### src/rtl/rgmii_tx_framer.sv
// rgmii_tx_framer: byte stream to RGMII SDR nibble frames with preamble/SFD, padding, optional FCS (RGMII_TX_FCS_EN) and IFG
module rgmii_tx_framer #(
    parameter int MIN_FRAME   = 60,
    parameter int IFG_NIBBLES = 24,
    parameter int CNT_W       = 16
) (
    input  logic       rgm0_clk,
    input  logic       rgm0_rst_n,
    input  logic [7:0] s_data,
    input  logic       s_valid,
    input  logic       s_last,
    output logic       s_ready,
    output logic       rgm0_tx_en,
    output logic       rgm0_tx_er,
    output logic [3:0] rgm0_tx_d,
    output logic       busy
);
    localparam int NW = $clog2(IFG_NIBBLES + 16);
    localparam logic [CNT_W:0] MIN_W = (CNT_W + 1)'(MIN_FRAME);

    typedef enum logic [3:0] {IDLE, PREAMBLE, SFD, PAYLOAD, PAD, FCS, ABORT, DRAIN, IFG} state_t;

`ifdef RGMII_TX_FCS_EN
    localparam state_t POST = FCS;
`else
    localparam state_t POST = IFG;
`endif

    state_t           state_q, state_d;
    logic [NW-1:0]    cnt_q, cnt_d;
    logic [CNT_W-1:0] count_q, count_d;
    logic [7:0]       data_q, data_d;
    logic             last_q, last_d;
    logic             s_ready_q, s_ready_d;
    logic             tx_en_q, tx_en_d;
    logic             tx_er_q, tx_er_d;
    logic [3:0]       tx_d_q, tx_d_d;
    logic             busy_q, busy_d;
    logic [3:0]       fcs_nib;
    logic             acc, enough;

    assign acc    = s_valid & s_ready_q;
    assign enough = (&count_q) | ({1'b0, count_q} >= MIN_W);

    assign s_ready    = s_ready_q;
    assign rgm0_tx_en = tx_en_q;
    assign rgm0_tx_er = tx_er_q;
    assign rgm0_tx_d  = tx_d_q;
    assign busy       = busy_q;

`ifdef RGMII_TX_FCS_EN
    logic [31:0] crc_q, crc_d;

    function automatic logic [31:0] crc4(input logic [31:0] c, input logic [3:0] n);
        logic [31:0] r;
        r = c ^ {28'd0, n};
        for (int i = 0; i < 4; i++) r = r[0] ? (r >> 1) ^ 32'hEDB88320 : r >> 1;
        return r;
    endfunction

    // CRC register: runs over payload+pad nibbles as they hit the wire, then shifts out during FCS
    always_ff @(posedge rgm0_clk or negedge rgm0_rst_n) begin
        if (!rgm0_rst_n) crc_q <= '1;
        else             crc_q <= crc_d;
    end

    // Next CRC: fold in the nibble just sent, or shift one nibble per FCS cycle
    always_comb begin
        crc_d = (state_q == PAYLOAD || state_q == PAD) ? crc4(crc_q, tx_d_q) :
                (state_q == FCS) ? {4'hF, crc_q[31:4]} : '1;
    end

    assign fcs_nib = (state_d == FCS) ? ~crc_d[3:0] : 4'h0;
`else
    assign fcs_nib = 4'h0;
`endif

    // State register
    always_ff @(posedge rgm0_clk or negedge rgm0_rst_n) begin
        if (!rgm0_rst_n) state_q <= IDLE;
        else             state_q <= state_d;
    end

    // Datapath and registered outputs
    always_ff @(posedge rgm0_clk or negedge rgm0_rst_n) begin
        if (!rgm0_rst_n) begin
            cnt_q     <= '0;
            count_q   <= '0;
            data_q    <= '0;
            last_q    <= 1'b0;
            s_ready_q <= 1'b0;
            tx_en_q   <= 1'b0;
            tx_er_q   <= 1'b0;
            tx_d_q    <= '0;
            busy_q    <= 1'b0;
        end else begin
            cnt_q     <= cnt_d;
            count_q   <= count_d;
            data_q    <= data_d;
            last_q    <= last_d;
            s_ready_q <= s_ready_d;
            tx_en_q   <= tx_en_d;
            tx_er_q   <= tx_er_d;
            tx_d_q    <= tx_d_d;
            busy_q    <= busy_d;
        end
    end

    // Next-state: each state lasts a fixed number of nibbles except PAYLOAD/PAD/DRAIN
    always_comb begin
        state_d = state_q;
        case (state_q)
            IDLE:     state_d = s_valid ? PREAMBLE : IDLE;
            PREAMBLE: if (cnt_q == NW'(13)) state_d = SFD;
            SFD:      if (cnt_q[0]) state_d = acc ? PAYLOAD : ABORT;
            PAYLOAD:  if (cnt_q[0]) state_d = last_q ? (enough ? POST : PAD) : (acc ? PAYLOAD : ABORT);
            PAD:      if (cnt_q[0] && enough) state_d = POST;
`ifdef RGMII_TX_FCS_EN
            FCS:      if (cnt_q == NW'(7)) state_d = IFG;
`endif
            ABORT:    if (cnt_q[0]) state_d = DRAIN;
            DRAIN:    if (acc && s_last) state_d = IFG;
            IFG:      if (cnt_q == NW'(IFG_NIBBLES - 1)) state_d = IDLE;
            default:  state_d = IDLE;
        endcase
    end

    // Counters and byte holding register; byte states restart the nibble counter every byte
    always_comb begin
        cnt_d   = (state_d != state_q || ((state_q == PAYLOAD || state_q == PAD) && cnt_q[0])) ? '0 : cnt_q + 1'b1;
        data_d  = acc ? s_data : data_q;
        last_d  = acc ? s_last : last_q;
        count_d = (state_q == IDLE) ? '0 :
                  ((acc && state_q != DRAIN) || (state_d == PAD && cnt_d == '0)) ? ((&count_q) ? count_q : count_q + 1'b1) :
                  count_q;
    end

    // Outputs for the nibble that the next state puts on the wire
    always_comb begin
        tx_en_d   = state_d inside {PREAMBLE, SFD, PAYLOAD, PAD, FCS, ABORT};
        tx_er_d   = state_d == ABORT;
        tx_d_d    = (state_d == PREAMBLE) ? 4'h5 :
                    (state_d == SFD)      ? (cnt_d[0] ? 4'hD : 4'h5) :
                    (state_d == PAYLOAD)  ? (cnt_d[0] ? data_d[7:4] : data_d[3:0]) :
                    (state_d == ABORT)    ? 4'hE : fcs_nib;
        s_ready_d = (state_d == SFD && cnt_d[0]) || (state_d == PAYLOAD && cnt_d[0] && !last_d) || state_d == DRAIN;
        busy_d    = state_d != IDLE;
    end
endmodule

### config.mk
export PLATFORM = ihp-sg13g2
export DESIGN_NAME = rgmii_tx_framer
export DESIGN_NICKNAME = d
export VERILOG_FILES = /design/src/rtl/rgmii_tx_framer.sv
export SDC_FILE = /design/constraint.sdc
export NUM_CORES = 1
export LEC_CHECK = 0
export ABC_AREA = 1
export BUFFER_PORTS_ARGS = -buffer_cell sg13g2_buf_2
export CORE_MARGIN = 20
export CORE_UTILIZATION = 50
export CTS_CLUSTER_SIZE = 6
export DETAILED_ROUTE_END_ITERATION = 12
export GPL_TIMING_DRIVEN = 0
export PLACE_DENSITY = 0.69
export SLEW_MARGIN = 20
export SYNTH_ARGS = -nofsm -noshare
export SYNTH_HDL_FRONTEND = slang
export SYNTH_SLANG_ARGS = --single-unit
### constraint.sdc
create_clock -name rgm0_clk -period 1.6 [get_ports rgm0_clk]
set_input_delay 0.16 -clock rgm0_clk [delete_from_list [all_inputs] [get_ports rgm0_clk]]
set_output_delay 0.16 -clock rgm0_clk [all_outputs]
set_load 0.005 [all_outputs]
### ihp-sg13g2_excerpts/config.mk
# Some lines of ihp-sg13g2/config.mk
# The design's config.mk overrides what is set with ?=.
export DONT_USE_CELLS += \
sg13g2_lgcp_1 \
sg13g2_sighold \
sg13g2_slgcp_1 \
sg13g2_dfrbp_2
export IO_PLACER_V ?= Metal2
export IO_PLACER_H ?= Metal3
export CORE_MARGIN ?= 17.5
export PLACE_DENSITY ?= 0.65
export MIN_ROUTING_LAYER    ?= Metal2
export MAX_ROUTING_LAYER    ?= Metal5
### ihp-sg13g2_excerpts/tech.lef
# Some lines of ihp-sg13g2/lef/sg13g2_tech.lef
LAYER Metal2
  TYPE ROUTING ;
  DIRECTION VERTICAL ;
  PITCH 0.48 ;
  WIDTH 0.20 ;
END Metal2
LAYER Metal3
  TYPE ROUTING ;
  DIRECTION HORIZONTAL ;
  PITCH 0.42 ;
  WIDTH 0.20 ;
END Metal3
LAYER Metal4
  TYPE ROUTING ;
  DIRECTION VERTICAL ;
  PITCH 0.48 ;
  WIDTH 0.20 ;
END Metal4
LAYER Metal5
  TYPE ROUTING ;
  DIRECTION HORIZONTAL ;
  PITCH 0.42 ;
  WIDTH 0.20 ;
END Metal5
# Some lines of ihp-sg13g2/lef/sg13g2_stdcell.lef
SITE CoreSite
  CLASS CORE ;
  SIZE 0.48 BY 3.78 ;
END CoreSite
### ihp-sg13g2_excerpts/setRC.tcl
# Some lines of ihp-sg13g2/setRC.tcl
# Resistance in kohm and capacitance in pF, per um of wire. Final timing uses extracted values instead.
set_layer_rc -layer Metal2 -resistance 2.53519E-03 -capacitance 1.69121E-04
set_layer_rc -layer Metal3 -resistance 1.54329E-03 -capacitance 1.82832E-04
set_layer_rc -layer Metal4 -resistance 6.31424E-04 -capacitance 1.66454E-04
set_layer_rc -layer Metal5 -resistance 6.84051E-04 -capacitance 8.57431E-05
set_wire_rc -signal -resistance 2.07259E-03 -capacitance 1.73072E-04
set_wire_rc -clock -resistance 2.48603E-03 -capacitance 1.44812E-04
### ihp-sg13g2_excerpts/cells.lib
/* An excerpt, not the whole library; the values are those that the flow read. Cells: for some kinds
   of gate, the type with the most total area after synthesis (run 1). Some cells of the worst setup
   path after synthesis (run 1) are included. Some of that path's arcs have their delay table, in
   full. Further tables are examples, with their first few index points only. Other cells,
   attributes and tables are omitted. */
/* ihp-sg13g2/lib/sg13g2_stdcell_typ_1p20V_25C.lib */
library (sg13g2_stdcell_typ_1p20V_25C) {
  delay_model : table_lookup;
  capacitive_load_unit (1,pf);
  leakage_power_unit : "1pW";
  time_unit : "1ns";
  voltage_unit : "1V";
  nom_temperature : 25;
  nom_voltage : 1.2;
  operating_conditions (sg13g2_stdcell_typ_1p20V_25C) {
    process : 1;
    temperature : 25;
    voltage : 1.2;
  }
  power_lut_template (POWER_7x7ds1) {
    variable_1 : input_transition_time;
    variable_2 : total_output_net_capacitance;
  }
  lu_table_template (TIMING_DELAY_7x7ds1) {
    variable_1 : input_net_transition;
    variable_2 : total_output_net_capacitance;
  }
  power_lut_template (passive_POWER_7x1ds1) {
    variable_1 : input_transition_time;
  }
  cell (sg13g2_dfrbpq_1) {
    area : 48.9888;
    cell_leakage_power : 510.516;
    pin (Q) {
      direction : "output";
      function : "IQ";
    }
    pin (CLK) {
      direction : "input";
      capacitance : 0.00276968;
      internal_power () {
        rise_power (passive_POWER_7x1ds1) {
          index_1 ("0.0186, 0.0966");
          values ( \
            "0.0110468, 0.0106605" \
          );
        }
      }
    }
    pin (D) {
      direction : "input";
      capacitance : 0.00141962;
    }
    pin (RESET_B) {
      direction : "input";
      capacitance : 0.00508666;
    }
    ff (IQ,IQN) {
      clear : "RESET_B'";
      clocked_on : "CLK";
      next_state : "D";
    }
  }
  cell (sg13g2_inv_1) {
    area : 5.4432;
    cell_leakage_power : 63.0032;
    pin (Y) {
      direction : "output";
      function : "!(A)";
      timing () {
        related_pin : "A";
        timing_sense : negative_unate;
        timing_type : combinational;
        cell_rise (TIMING_DELAY_7x7ds1) {
          index_1 ("0.0186, 0.0966, 0.174, 0.3294, 0.6408, 1.263, 2.5074");
          index_2 ("0.001, 0.0234, 0.039, 0.0648, 0.108, 0.18, 0.3");
          values ( \
            "0.0205647, 0.0848969, 0.128137, 0.199515, 0.318905, 0.518173, 0.849492", \
            "0.0398334, 0.127379, 0.172342, 0.243951, 0.363448, 0.563548, 0.894211", \
            "0.0494593, 0.16103, 0.211237, 0.285953, 0.405855, 0.604919, 0.93662", \
            "0.06145, 0.213087, 0.276414, 0.363301, 0.491278, 0.693125, 1.02497", \
            "0.0755205, 0.288689, 0.374069, 0.487653, 0.64212, 0.86334, 1.20383", \
            "0.0904964, 0.386189, 0.508826, 0.663145, 0.869187, 1.1435, 1.52963", \
            "0.103076, 0.507299, 0.680755, 0.904929, 1.19043, 1.56201, 2.05537" \
          );
        }
      }
    }
    pin (A) {
      direction : "input";
      capacitance : 0.00286745;
    }
  }
  cell (sg13g2_nand2_1) {
    area : 7.2576;
    cell_leakage_power : 81.2456;
    pin (Y) {
      direction : "output";
      function : "!(A*B)";
      timing () {
        related_pin : "A";
        timing_sense : negative_unate;
        timing_type : combinational;
        cell_rise (TIMING_DELAY_7x7ds1) {
          index_1 ("0.0186, 0.0966, 0.174, 0.3294, 0.6408, 1.263, 2.5074");
          index_2 ("0.001, 0.0234, 0.039, 0.0648, 0.108, 0.18, 0.3");
          values ( \
            "0.022718, 0.0868603, 0.130096, 0.20142, 0.320847, 0.520133, 0.85146", \
            "0.0437056, 0.129513, 0.174291, 0.246105, 0.365471, 0.565524, 0.89649", \
            "0.0541793, 0.163308, 0.213434, 0.287968, 0.407899, 0.606988, 0.938816", \
            "0.0673349, 0.215685, 0.278617, 0.36541, 0.493274, 0.695091, 1.0268", \
            "0.0822709, 0.29173, 0.37664, 0.49014, 0.644312, 0.865312, 1.20561", \
            "0.0964593, 0.388683, 0.511224, 0.665425, 0.871485, 1.1448, 1.53076", \
            "0.10454, 0.507495, 0.681373, 0.905076, 1.19194, 1.56387, 2.05647" \
          );
        }
      }
      internal_power () {
        related_pin : "B";
        rise_power (POWER_7x7ds1) {
          index_1 ("0.0186, 0.0966, 0.174");
          index_2 ("0.001, 0.0234, 0.039");
          values ( \
            "0.00191815, 0.00206323, 0.00203896", \
            "0.00176814, 0.00192937, 0.00193448", \
            "0.00188254, 0.00186873, 0.00190522" \
          );
        }
      }
    }
    pin (A) {
      direction : "input";
      capacitance : 0.00288593;
    }
    pin (B) {
      direction : "input";
      capacitance : 0.00297812;
    }
  }
  cell (sg13g2_nor2_1) {
    area : 7.2576;
    cell_leakage_power : 82.9235;
    pin (Y) {
      direction : "output";
      function : "!(A+B)";
    }
    pin (A) {
      direction : "input";
      capacitance : 0.00304068;
    }
    pin (B) {
      direction : "input";
      capacitance : 0.00291906;
    }
  }
  cell (sg13g2_o21ai_1) {
    area : 9.072;
    cell_leakage_power : 126.64;
    pin (Y) {
      direction : "output";
      function : "!((A1+A2)*B1)";
    }
    pin (A1) {
      direction : "input";
      capacitance : 0.00337155;
    }
    pin (A2) {
      direction : "input";
      capacitance : 0.0033406;
    }
    pin (B1) {
      direction : "input";
      capacitance : 0.00320963;
    }
  }
}
== After elaboration in Yosys (flattened, before gate mapping) ==
Cells that the tools add are included.

* $add $sub $neg: 2
* $lt $le $gt $ge: 1
* Equality and inequality tests: 19
* Mux-type cells: 24
* Bitwise logic cells: 2
* Reductions and logical operators: 21

{| class="wikitable"
|+ Operators by type and width
! kind !! number
|-
| 2-to-1 mux 4 bit || 15
|-
| 2-to-1 mux 16 bit || 3
|-
| case mux 4 bit (8 select lines) || 1
|-
| equality test 4 x 3 -> 1 bit, second input constant || 7
|-
| adder 16 x 1 -> 16 bit, second input constant || 1
|-
| equality test 4 x 2 -> 1 bit, second input constant || 4
|-
| >= comparator 16 x 6 -> 1 bit, second input constant || 1
|-
| AND reduction 16 bit || 1
|-
| equality test 4 x 1 -> 1 bit, second input constant || 2
|-
| logical AND 1 bit || 8
|-
| 2-to-1 mux 8 bit || 1
|-
| adder 6 x 1 -> 6 bit, second input constant || 1
|-
| equality test 6 x 4 -> 1 bit, second input constant || 1
|-
| equality test 6 x 5 -> 1 bit, second input constant || 1
|-
| zero test 6 bit || 1
|-
| 2-to-1 mux 6 bit || 1
|-
| nonzero test 6 bit || 1
|-
| logical OR 1 bit || 5
|-
| equality test 4 bit, second input constant || 1
|-
| zero test 4 bit || 1
|-
| != test 4 x 3 -> 1 bit, second input constant || 1
|-
| != test 4 bit || 1
|-
| nonzero test 4 bit || 1
|-
| 2-to-1 mux 3 bit || 1
|-
| 7 further kinds || 8
|}

* Flip-flop bits (word level): 43
* Bits of input ports: 12
* Output and inout port bits: 8

== Longest topological paths before layout ==
Gate-level depths: netlist (run 1).

* Word-level depth: 14
* Mapped depth: 18

== Least setup slack after synthesis (run 1) ==
OpenSTA, ideal clock, no wires.

* Kind: register to register
* From: register count_q[0]
* To: register count_q[2]
* Library setup time: 0.120 ns
* Data arrival time: 1.368 ns
* Data required time: 1.480 ns
* Path slack: 0.112 ns
* Stages on the path, launching flop included: 16
* Path buffers: 1
* Clock period less this slack: 1.488 ns
* Cell sequence: dfrbpq_1 > nand2_2 > inv_1 > nand4_1 > nor3_2 > nand2_2 > nor2b_2 > nand2_2 > nor2_2 > nand2_2 > nor2_2 > inv_4 > nand2_2 > buf_8 > nand3_1 > nand2_1

* Word-level cells in the longest chain between the ends: 14

{| class="wikitable"
|+ Ends and longest elaborated chain
! what !! line !! RTL
|-
| start, declared || 31 || <nowiki>logic [CNT_W-1:0] count_q, count_d;</nowiki>
|-
| start signal, assigned || 98 || <nowiki>count_q <= count_d;</nowiki>
|-
| >= comparator 16 x 6 -> 1 bit / AND reduction 16 bit (equally long branches) || 43, 134 ||
|-
| bitwise OR 1 bit || 43 || <nowiki>assign enough = (&count_q) | ({1'b0, count_q} >= MIN_W);</nowiki>
|-
| 2-to-1 mux 4 bit (3 in a row) || 116 || <nowiki>PAYLOAD: if (cnt_q[0]) state_d = last_q ? (enough ? POST : PAD) : (acc ? PAYLOAD : ABORT);</nowiki>
|-
| case mux 4 bit (8 select lines) || 112 || <nowiki>case (state_q)</nowiki>
|-
| != test 4 bit || 130 || <nowiki>cnt_d = (state_d != state_q || ((state_q == PAYLOAD || state_q == PAD) && cnt_q[0])) ? '0 : cnt_q + 1'b1;</nowiki>
|-
| logical OR 1 bit || 130 ||
|-
| 2-to-1 mux 6 bit || 130 ||
|-
| zero test 6 bit || 134 || <nowiki>((acc && state_q != DRAIN) || (state_d == PAD && cnt_d == '0)) ? ((&count_q) ? count_q : count_q + 1'b1) :</nowiki>
|-
| logical AND 1 bit || 134 ||
|-
| logical OR 1 bit || 134 ||
|-
| nonzero test 2 bit (no line) || -- ||
|-
| AND reduction 2 bit (no line) || -- ||
|}

Several ways; a longest one is shown, not always the timed one. The select of a mux whose other input is x is not followed.
A chain may end at the register's enable or synchronous reset.

== Final worst setup path (run 1) ==
* From: register cnt_q[0]
* To: register count_q[5]

* Word-level cells in the longest chain between the ends: 11

{| class="wikitable"
|+ Ends and longest elaborated chain
! what !! line !! RTL
|-
| start, declared || 30 || <nowiki>logic [NW-1:0] cnt_q, cnt_d;</nowiki>
|-
| start signal, assigned || 97 || <nowiki>cnt_q <= cnt_d;</nowiki>
|-
| equality test 6 x 5 -> 1 bit, or another cell as far along || 123 || <nowiki>IFG: if (cnt_q == NW'(IFG_NIBBLES - 1)) state_d = IDLE;</nowiki>
|-
| 2-to-1 mux 4 bit (on tied branches) || 123, 114, 117 ||
|-
| case mux 4 bit (8 select lines) (*) || 112 ||
|-
| named net state_d[0] || 29 || <nowiki>state_t state_q, state_d;</nowiki>
|-
| != test 4 bit || 130 ||
|-
| logical OR 1 bit || 130 ||
|-
| 2-to-1 mux 6 bit || 130 ||
|-
| zero test 6 bit || 134 ||
|-
| logical AND 1 bit (*) || 134 ||
|-
| logical OR 1 bit (*) || 134 ||
|-
| nonzero test 2 bit (no line) (*) || -- ||
|-
| AND reduction 2 bit (no line) (*) || -- ||
|}

The timed path passes the listed nets; every way through them passes the cells marked *.

== Cells and area after synthesis (run 1), for the excerpt's cell types ==
{| class="wikitable"
|+ Cells by type
! library cell !! number !! area of all instances (um^2)
|-
| dfrbpq_1 || 43 || 2106.5
|-
| nand2_1 || 56 || 406.4
|-
| nor2_1 || 45 || 326.6
|-
| inv_1 || 44 || 239.5
|-
| o21ai_1 || 16 || 145.2
|-
| other types (21) || 115 || 1184.8
|-
| all cells || 319 || 4409.0
|}

== Slew, load and delay along the worst setup path after synthesis (run 1) ==
OpenSTA, ideal clock, no wires.

* Kind: register to register
* Launch clock arrival: 0.0000 ns

{| class="wikitable"
|+ Arcs
! library cell !! timing arc !! transitions !! input slew (ns) !! output load (pF) !! cell delay (ns)
|-
| dfrbpq_1 || CLK to Q || rise to rise || 0.0000 || 0.0172 || 0.1944
|-
| nand2_2 || B to Y || rise to fall || 0.0794 || 0.0107 || 0.0754
|-
| inv_1 || A to Y || fall to rise || 0.0524 || 0.0061 || 0.0459
|-
| nand4_1 || D to Y || rise to fall || 0.0393 || 0.0111 || 0.1701
|-
| nor3_2 || C to Y || fall to rise || 0.1595 || 0.0117 || 0.1340
|-
| nand2_2 || A to Y || rise to fall || 0.1272 || 0.0083 || 0.0742
|-
| nor2b_2 || A to Y || fall to rise || 0.0553 || 0.0117 || 0.0738
|-
| nand2_2 || A to Y || rise to fall || 0.0715 || 0.0083 || 0.0601
|-
| nor2_2 || B to Y || fall to rise || 0.0461 || 0.0122 || 0.0749
|-
| nand2_2 || A to Y || rise to fall || 0.0718 || 0.0105 || 0.0659
|-
| nor2_2 || B to Y || fall to rise || 0.0523 || 0.0174 || 0.0942
|-
| inv_4 || A to Y || rise to fall || 0.0928 || 0.0287 || 0.0564
|-
| nand2_2 || B to Y || fall to rise || 0.0402 || 0.0233 || 0.0658
|-
| buf_8 || A to X || rise to rise || 0.0645 || 0.0292 || 0.0892
|-
| nand3_1 || A to Y || rise to fall || 0.0300 || 0.0028 || 0.0590
|-
| nand2_1 || A to Y || fall to rise || 0.0572 || 0.0014 || 0.0345
|}

* Data arrival time: 1.3680 ns
* Data required time: 1.4802 ns
* Path slack: 0.1121 ns

==> flow_summary.ini, run 1 <==
[setup_path]
crit_path_top_delay_cell = dfrbpq_2
cp_num_cells = 17
required_ns = 1.70
path_cells = buf_8 > inv_4 > nor2_2 > nand3_1 > buf_1 > a21oi_2 > nand3_1 > buf_1 > nor2_1 > inv_1 > nor2_1 > nand2_2 > nand2_2 > buf_2 > buf_8 > nand4_1 > nand2_1
start_kind = flop
cp.arrival_ns = 1.83
max_stage_delay_ns = 0.20
worst-path-max-fanout = 8
reg2regPathDepth = 17
crit_type = reg2reg
path_buf_inv = 7
cp-end-kind = flop
path_delay_family = simple AND/OR/NAND/NOR gates

[finish]
final_core_util_pct = 66.45
layout_commonest_cell = buf_1
diodes = 0
area_growth_pct = 27.98
fin_nets = 446
final_cell_mix = 74 x buf_1, 48 x nand2_1, 44 x inv_1
finalInstanceArea_mm2 = 0.005643
drive_gt1_share_pct = 24.49

[floorplanning]
die_h_um = 133.9
num_io_pins = 20
core.rowCount = 24
initial_core_util_pct = 51.92
die-area_mm2 = 0.01793
dieWidth_um = 133.9
taps = 0
coreArea_mm2 = 0.008491

[placed_design]
dp_hpwl_um = 5691
port_buffers = 19
place_ws_ns = -0.5621
gp_congestion = 0.4727
placed_area_mm2 = 0.004676

[timing]
slew_headroom_pct = 90.84
drv_fanout = 0
fin_crit_ns = 1.725
fin_skew_ns = 0.007977
hold_violations = 0
timing.fmax_mhz = 579.8
worst_slew_pin_slew_ns = 0.2297
setup-violations-final = 27
setup_slack_ns = -0.1249
fin_crit_sh_pct = 107.8
drv_slew = 0
rsz0062_at_grt = true
fin_hold_ws_ns = 0.1510

[grt]
overflow = 0
grt_pass1_wl_um = 13700
grt_usage_pct = 6.795
grt_pass1_vias = 2317
grt_max_degree = 9
antenna_found_initial = 0

[clocking]
clock-sinks = 43
cts_buffers = 9
htreeDepth = 3
clk_pin_slew_ns = 0.05
cts_tree = built
cts_root_buf = buf_4
clock_path_buffers = 2
clkLatencyLatePin_ns = 0.23

[synthesis]
synth_top_area_cell = dfrbpq_1
syn-cell-area_mm2 = 0.004409
synth_top_area_share_pct = 47.78
syn_nets = 331
postSynthAreaPerCell_um2 = 13.82
synth-seq-area-share_pct = 47.78
synth_cell_types = 26
ys.warnings.count = 1
synth_seq_cells = 43
yosys-top-cells-area = dfrbpq_1 48%, nand2_1 9.2%, nor2_1 7.4%, nand3_1 6.2%, inv_1 5.4%
syn-instance-count = 319

[routing]
vias = 2450
wire_per_inst_um = 20.40
routed_wl_um = 8913
antenna_left = 0
drc = 0
drt_pass1_iterations = 4
drt_iter0_drc = 158
vias_per_cell = 5.606

[power]
p_total_mw = 3.033
power.density_mw_per_mm2 = 537.4
ir_worst_vdd_mv = 4.280
p_leak_nw = 214.8

[job]
maxCapViolations = 0

[hold_path]
hold_class = in2reg
whs_path_depth = 3

[outcome]
status = complete, but fails checks
violations = negative setup slack
==> final cells by class <==
type / count / area [um2]
timing repair buffer: 106 / 961.6
multi-input combinational: 223 / 2052
clock buffer: 9 / 130.6
inverter: 45 / 274.0
clock inverter: 5 / 27.22
sequential: 43 / 2128
buffer: 6 / 68.95
fill: 424 / 2849
==> cells in the mapped netlist <==
cell	instances
nand2_1	56
nor2_1	45
inv_1	44
dfrbpq_1	43
nand3_1	30
o21ai_1	16
nand2b_1	14
nor3_1	12
a21oi_1	10
nand2_2	9
nand4_1	9
nor2_2	5
nor2b_1	4
buf_1	3
xnor2_1	3
xor2_1	3
a21oi_2	2
buf_2	2
buf_8	2
buf_4	1
inv_4	1
mux2_1	1
nand3b_1	1
nor2b_2	1
nor3_2	1
nor4_1	1
==> path summary, 6_finish.rpt <==
| kind | slack, ns | end | from |
|---|---|---|---|
| hold reg to reg | 0.31 | count_q[13] | count_q[13] |
| hold / removal | 0.15 | data_q[4] | s_data[4] |
| min in group asynchronous | 0.32 | data_q[4] | rgm0_rst_n |
| max in group asynchronous | 0.72 | rgm0_tx_d[3] | rgm0_rst_n |
| setup reg to reg | -0.12 | count_q[5] | cnt_q[0] |
| setup / recovery | -0.12 | count_q[5] | cnt_q[0] |
==> tightest hold or removal path: stages <==
cell	delay (ns)
buf_2	0.06
o21ai_1	0.09
inv_1	0.04
==> cell families after synthesis <==
family | count (synthesis) | synth area share, %
compound gates | 28 | 6.008
xor+xnor | 6 | 1.975
buf+inv | 53 | 7.984
flops | 43 | 47.78
mux | 1 | 0.4115
simple gates | 188 | 35.84
==> stage by stage <==
step                instances  setup TNS, ns
CTS                       427        -0.6074
detailed placement        351         -7.813
floorplan                 319              0
global route              437         -5.969
finish                    437         -2.133
global placement          338         -4.160
==> per-layer routing <==
metal | track usage, % | vias up | wire length [um]
Metal5 | 0 | - | 0
Metal2 | 18.25 | 1064 | 4973
Metal1 | - | 1286 | -
Metal4 | 0 | 0 | 531
Metal3 | 10.01 | 100 | 3408
==> state kept, by name, summed over array words and instances, names as in the netlist <==
name and cells:
rgm0_tx_d 4, s_ready 1, last_q 1, rgm0_tx_er 1
busy 1, data_q 8, rgm0_tx_en 1, count_q 16
state_q 4, cnt_q 6
==> timing repair <==
| item | 4_1_cts | 5_1_grt |
|---|---|---|
| setup buffers | 63 | 14 |
| pin swaps | 26 | 17 |
| setup endpoints to repair | 22 | 28 |
| hold endpoints to repair | 0 | 0 |
| hold buffers | 0 | 0 |
| gates resized for setup | 44 | 27 |
==> power by group <==
part,internal (mW),switching (mW)
Sequential,1.64,0.0487
Combinational,0.414,0.461
Clock,0.216,0.251
Total,2.27,0.761
No activity file was read; power rests on OpenSTA's default activity.
==> inputs of run 2 (changes only) <==
ABC_AREA = default   (was 1)
PLACE_DENSITY = default   (was 0.69)
PLACE_DENSITY_LB_ADDON = 0.15   (was default)
==> run 2 against run 1 <==
  * The run still ends with negative setup slack unresolved
  * Flip-flop and latch count stayed put
  * Non-clock buffer count is 25 lower
  * Sequential share of layout area increased by 1.7 points
  * Register-to-register slack improved by 0.02 ns
  * Final area is 4.7% lower
  * Largest cell class is now multi-input combinational cells
  * Clock-buffer cell count stayed put
  * Synthesized area decreased by 2.3%
==> flow_summary.ini, run 2 <==
[synthesis]
synth-seq-area-share_pct = 48.89
syn_nets = 269
ys.flop_type = dfrbpq_1
synth_seq_cells = 43
synth_top_area_share_pct = 48.89
yosys-top-cells-area = dfrbpq_1 49%, mux2_1 7.6%, nor2_1 4.9%, nand2_1 3.4%, nor4_1 2.8%
syn-instance-count = 257
synth_cell_types = 31
syn-cell-area_mm2 = 0.004309
synth_common_cells = 43 x dfrbpq_1, 29 x nor2_1, 20 x nand2_1
postSynthAreaPerCell_um2 = 16.77
ys.warnings.count = 1
synth_top_area_cell = dfrbpq_1
synth.most_common_cell = dfrbpq_1

[clocking]
clkLatencyLatePin_ns = 0.22
cts_root_buf = buf_4
htreeDepth = 3
cts_tree = built
clock_path_buffers = 2
clock-sinks = 43
clk_pin_slew_ns = 0.05
cts_buffers = 9

[finish]
final_cell_mix = 48 x buf_1, 37 x dfrbpq_1, 28 x nor2_1, 28 x buf_2, 18 x mux2_1
fin_nets = 358
largestRegisters = count_q: 16 flops, data_q: 8 flops, cnt_q: 6 flops
diodes = 0
largest_reg_flops = 16
regArea_mm2 = 0.002117
nFillCells = 376
layout_commonest_cell = buf_1
drive_gt1_share_pct = 22.64
finalInstanceArea_mm2 = 0.005378
multi_input_area_mm2 = 0.002166
area_growth_pct = 24.80
top_register = count_q

[setup_path]
required_ns = 1.71
max_stage_delay_ns = 0.22
crit_path_top_delay_cell = dfrbpq_2
path_cells = buf_8 > buf_8 > nand4_1 > a22oi_1 > a21o_1 > inv_2 > a221oi_1 > a21oi_2 > buf_2 > nor4_2 > a21o_1 > a21oi_1
worst-path-max-fanout = 8
cp-end-kind = flop
cp.arrival_ns = 1.81
start_kind = flop
rrSetupSlack_ns = -0.10
crit_type = reg2reg

[outcome]
status = complete, but fails checks
violations = negative setup slack

[placed_design]
place_ws_ns = -0.5007
port_buffers = 19
gp_congestion = 0.4806
dp_hpwl_um = 5511
placed_area_mm2 = 0.004590

[routing]
vias = 2220
vias_per_cell = 6.361
routed-wl-metal4_um = 469
drt_iter0_drc = 138
drt_pass1_iterations = 4
wire_per_inst_um = 24.08
drt-metal2-wl_um = 4434
metal3WireLength_um = 3502
drc = 0
routed_wl_um = 8405
antenna_left = 0

[grt]
grt_usage_pct = 6.532
grt_max_degree = 9
antenna_found_initial = 0
grt_pass1_wl_um = 12950
grt_pass1_vias = 2133
overflow = 0

[timing]
drv_fanout = 0
rsz0062_at_grt = true
timing.fmax_mhz = 587.8
worst_slew_pin_slew_ns = 0.3195
slew_headroom_pct = 87.26
drv_slew = 0
fin_skew_ns = 0.004520
setup_slack_ns = -0.1011
fin_crit_sh_pct = 106.3
setup-violations-final = 18
fin_crit_ns = 1.701
hold_violations = 0

[floorplanning]
initial_core_util_pct = 53.50
dieWidth_um = 132.8
num_io_pins = 20
core.rowCount = 23
taps = 0
coreArea_mm2 = 0.008054
die_h_um = 132.8
die-area_mm2 = 0.01765

[job]
maxCapViolations = 0

[power]
p_leak_nw = 202.4
power.density_mw_per_mm2 = 657.4
ir_worst_vdd_mv = 6.785
p_total_mw = 3.536

[hold_path]
hold_class = in2reg
run 2: cell types whose count changed in the layout (fill, tap and decap cells not counted), sizes merged, moves of 5 or more:
cell	before	now
and2	0	8
nand3	30	13
inv	50	19
nor4	1	13
o21ai	16	8
a21o	0	7
nand2b	14	5
nor3	13	7
xnor2	3	8
buf	121	96
mux2	1	18
nand2	65	20
nor2	50	30
run 2: cell type report:
class | count | area share, %
multi-input combinational | 191 | 40.28
sequential | 43 | 39.37
buffer | 6 | 1.417
inverter | 14 | 1.484
timing repair buffer | 81 | 14.51
clock inverter | 5 | 0.5061
clock buffer | 9 | 2.429
run 2: critical path, delay by kind of cell, from the launching register on:
family	cells	cell delay, ns
DFF	1	0.22
and+or+nand+nor	2	0.29
buffers and inverters	4	0.34
AOI/OAI and AO/OA	6	0.74
run 2: cells by family (layout without fill, tap and decap cells):
family                 after synthesis  in the layout  synth area share, %
AND/OR/NAND/NOR                    128            128                27.71
flip-flops                          43             43                48.89
AO/OA/AOI/OAI                       34             34                8.292
buffers and inverters               23            115                3.832
multiplexers                        18             18                7.579
XOR/XNOR                            11             11                3.705
run 2: worst paths after layout:
| kind | cells past startpoint | startpoint | end |
|---|---|---|---|
| max reg2reg | 12 | state_q[0] | count_q[10] |
| max in group asynchronous | 5 | rgm0_rst_n | data_q[7] |
| min reg2reg | 1 | data_q[6] | data_q[6] |
| max | 12 | state_q[0] | count_q[10] |
| min | 2 | s_data[5] | data_q[5] |
| min in group asynchronous | 2 | rgm0_rst_n | rgm0_tx_d[2] |
run 2: timing repair:
action                     in CTS  in global routing
setup buffers                  43                 11
pin swaps                      24                 17
gates cloned                    0                  0
gates resized for setup        44                  8
hold buffers                    0                  0
setup endpoints to repair      25                 25
run 2: routing by layer:
metal,GRT usage (%),part of all wire (%),vias to the layer above
Metal1,-,-,1117
Metal2,17.36,53,1025
Metal3,9.745,42,78
Metal4,0,5.6,0
Metal5,0,0,-
run 2: per-stage QoR:
| step | utilization [%] | std cells | hold WS [ns] | setup TNS, ns |
|---|---|---|---|---|
| 3_5_place_dp | 56.99 | 290 | 0.3140 | -8.116 |
| 2_1_floorplan | - | 257 | 0.2570 | 0 |
| 5_1_grt | 66.77 | 349 | 0.1225 | -3.025 |
| 6_report | 66.77 | 349 | 0.1465 | -0.8882 |
| 3_3_place_gp | 55.73 | 276 | 0.3116 | -3.653 |
| 4_1_cts | 65.62 | 344 | 0.1391 | -0.1869 |
run 2: where the power goes:
group | switching, mW | internal [mW]
registers | 0.0829 | 1.77
logic | 0.606 | 0.620
clock network | 0.242 | 0.216
==> inputs of run 3 (changes only) <==
BUFFER_PORTS_ARGS = -buffer_cell sg13g2_buf_1   (was -buffer_cell sg13g2_buf_2)
CTS_BUF_LIST = sg13g2_buf_8   (was default)
==> run 3 against run 2 <==
  * The flow still finishes with violations (negative setup slack)
  * Non-clock buffer count is 9 higher
  * Critical path depth is 2 lower
  * Critical path type unchanged
  * Fmax down 0.46%
  * Global-route usage barely moved
  * Die area is the same
  * Clock skew is 0.0020 ns lower
  * Utilization rose by 1.5 points
  * Worst hold slack better by 0.052 ns
  * Critical endpoint unchanged
==> flow_summary.ini, run 3 (synthesis results as in run 2) <==
[floorplanning]
die_h_um = 132.8
die-area_mm2 = 0.01765
coreArea_mm2 = 0.008054
dieWidth_um = 132.8
initial_core_util_pct = 53.50
core.rowCount = 23
num_io_pins = 20
taps = 0

[finish]
largestRegisters = count_q: 16 flops, data_q: 8 flops, cnt_q: 6 flops
diodes = 0
area_growth_pct = 27.66
final_core_util_pct = 68.30
final_cell_mix = 79 x buf_1, 30 x dfrbpq_1, 26 x nor2_1
top_register = count_q
fin_nets = 367
drive_gt1_share_pct = 19.83
largest_reg_flops = 16
finalInstanceArea_mm2 = 0.005501
layout_commonest_cell = buf_1
fin_cells = 358

[timing]
hold_violations = 0
timing.fmax_mhz = 585.1
fin_tns_setup_ns = -1.125
fin_skew_ns = 0.002504
fin_crit_ns = 1.709
setup-violations-final = 17
drv_slew = 0
drv_fanout = 0
fin_crit_sh_pct = 106.8
rsz0062_at_grt = true
slew_headroom_pct = 86.74
worst_slew_pin_slew_ns = 0.3325
setup_slack_ns = -0.1091

[setup_path]
crit_path_top_delay_cell = nor4_2
r2r_start = state_q[0]
max_stage_delay_ns = 0.30
reg2regPathDepth = 10
path_buf_inv = 2
start_kind = flop
cpMostUsedCell = nor4_2
required_ns = 1.64
crit_type = reg2reg
cp-end-kind = flop
path_delay_family = simple AND/OR/NAND/NOR gates
reg2reg_to = count_q[10]
rrSetupSlack_ns = -0.11
path_cells = buf_2 > nand3b_1 > or3_1 > a21oi_2 > a221oi_1 > nor4_2 > buf_4 > nor4_2 > a21o_1 > a21oi_1
worst-path-max-fanout = 4
cp.arrival_ns = 1.75

[power]
p_switching_mw = 1.012
p_leak_nw = 193.4
power.density_mw_per_mm2 = 701.6
power_frac_seq_pct = 48.1
combPwrFrac_pct = 33.7
switching_share_pct = 26.22
power.share.clock_pct = 18.2
p_total_mw = 3.860
internal_power_mw = 2.848
ir_worst_vdd_mv = 7.136

[clocking]
clk_pin_slew_ns = 0.03
cts_root_buf = buf_8
clock_path_buffers = 2
cts_tree = built
clock-sinks = 43
clkLatencyLatePin_ns = 0.17
htreeDepth = 3
cts_buffers = 9

[placed_design]
dp_hpwl_um = 5424
gp_congestion = 0.4806
dpl.cell_count = 290
port_buffers = 19
placed_area_mm2 = 0.004556

[grt]
grt_usage_pct = 6.503
grt_max_degree = 9
overflow = 0
grt_pass1_wl_um = 12920
antenna_found_initial = 0
grt_pass1_vias = 2138

[outcome]
violations = negative setup slack
status = complete, but fails checks

[routing]
vias = 2290
drt_iter0_drc = 178
routed_wl_um = 8700
wire_per_inst_um = 24.30
antenna_left = 0
drt_pass1_iterations = 5
vias_per_cell = 6.397
drc = 0

[hold_path]
whs_path_depth = 2
min_from = s_data[2]
min_to = data_q[2]
hold_class = in2reg

[job]
maxCapViolations = 0
run 3: cell count changes in the layout (fill, tap and decap cells not counted), sizes merged:
cell,previous run,this run
buf,96,105
run 3: area by class of cell:
cell class / instances / area, um2
Timing Repair Buffer: 91 / 800.2
Buffer: 5 / 52.62
Inverter: 14 / 79.83
Fill cell: 380 / 2553
Clock buffer: 9 / 212.3
Multi-Input combinational cell: 191 / 2199
Clock inverter: 5 / 27.22
Sequential cell: 43 / 2130
run 3: power by group through the flow:
| stage | Sequential, mW | Combinational [mW] | Clock (mW) |
|---|---|---|---|
| detailed placement | 1.86 | 0.845 | 0 |
| finish | 1.86 | 1.30 | 0.704 |
| global route | 1.87 | 1.38 | 0.759 |
| floorplan | 1.84 | 0.632 | 0 |
| global placement | 1.85 | 0.811 | 0 |
| CTS | 1.84 | 1.09 | 0.716 |
run 3: repair_timing:
item / 4_1_cts / 5_1_grt
setup buffers: 50 / 25
gates resized for setup: 42 / 22
hold buffers: 0 / 0
endpoints found under the setup margin: 24 / 30
pin swaps: 23 / 42
run 3: routing by layer:
| metal | track usage, % | up-vias | wire length, um | share of wire (%) |
|---|---|---|---|---|
| Metal5 | 0 | - | 37 | 0.43 |
| Metal4 | 0.4286 | 5 | 594 | 6.8 |
| Metal3 | 9.544 | 115 | 3417 | 39 |
| Metal2 | 17.06 | 1035 | 4650 | 53 |
| Metal1 | - | 1135 | - | - |
run 3: through the flow:
stage	hold slack [ns]	setup WS, ns
floorplan	0.2570	0.0004142
global placement	0.3113	-0.3417
detailed placement	0.3140	-0.5615
CTS	0.1862	-0.09655
global route	0.1832	-0.1973
finish	0.1985	-0.1091
run 3: worst reg2reg max path, stage by stage (launching register included):
cell and delay [ns]:
dfrbpq_2 0.20, buf_2 0.09, nand3b_1 0.11, or3_1 0.21, a21oi_2 0.09, a221oi_1 0.13, nor4_2 0.30, buf_4 0.20
nor4_2 0.06, a21o_1 0.12, a21oi_1 0.06
run 3: how the worst max path moves through the flow:
stage / cells after the start / to / from
finish: 10 / count_q[10] / state_q[0]
global route: 10 / count_q[10] / state_q[0]
CTS: 9 / count_q[10] / count_q[2]
detailed placement: 11 / count_q[5] / s_valid
global placement: 10 / count_q[5] / s_valid
floorplan: 9 / count_q[5] / s_ready
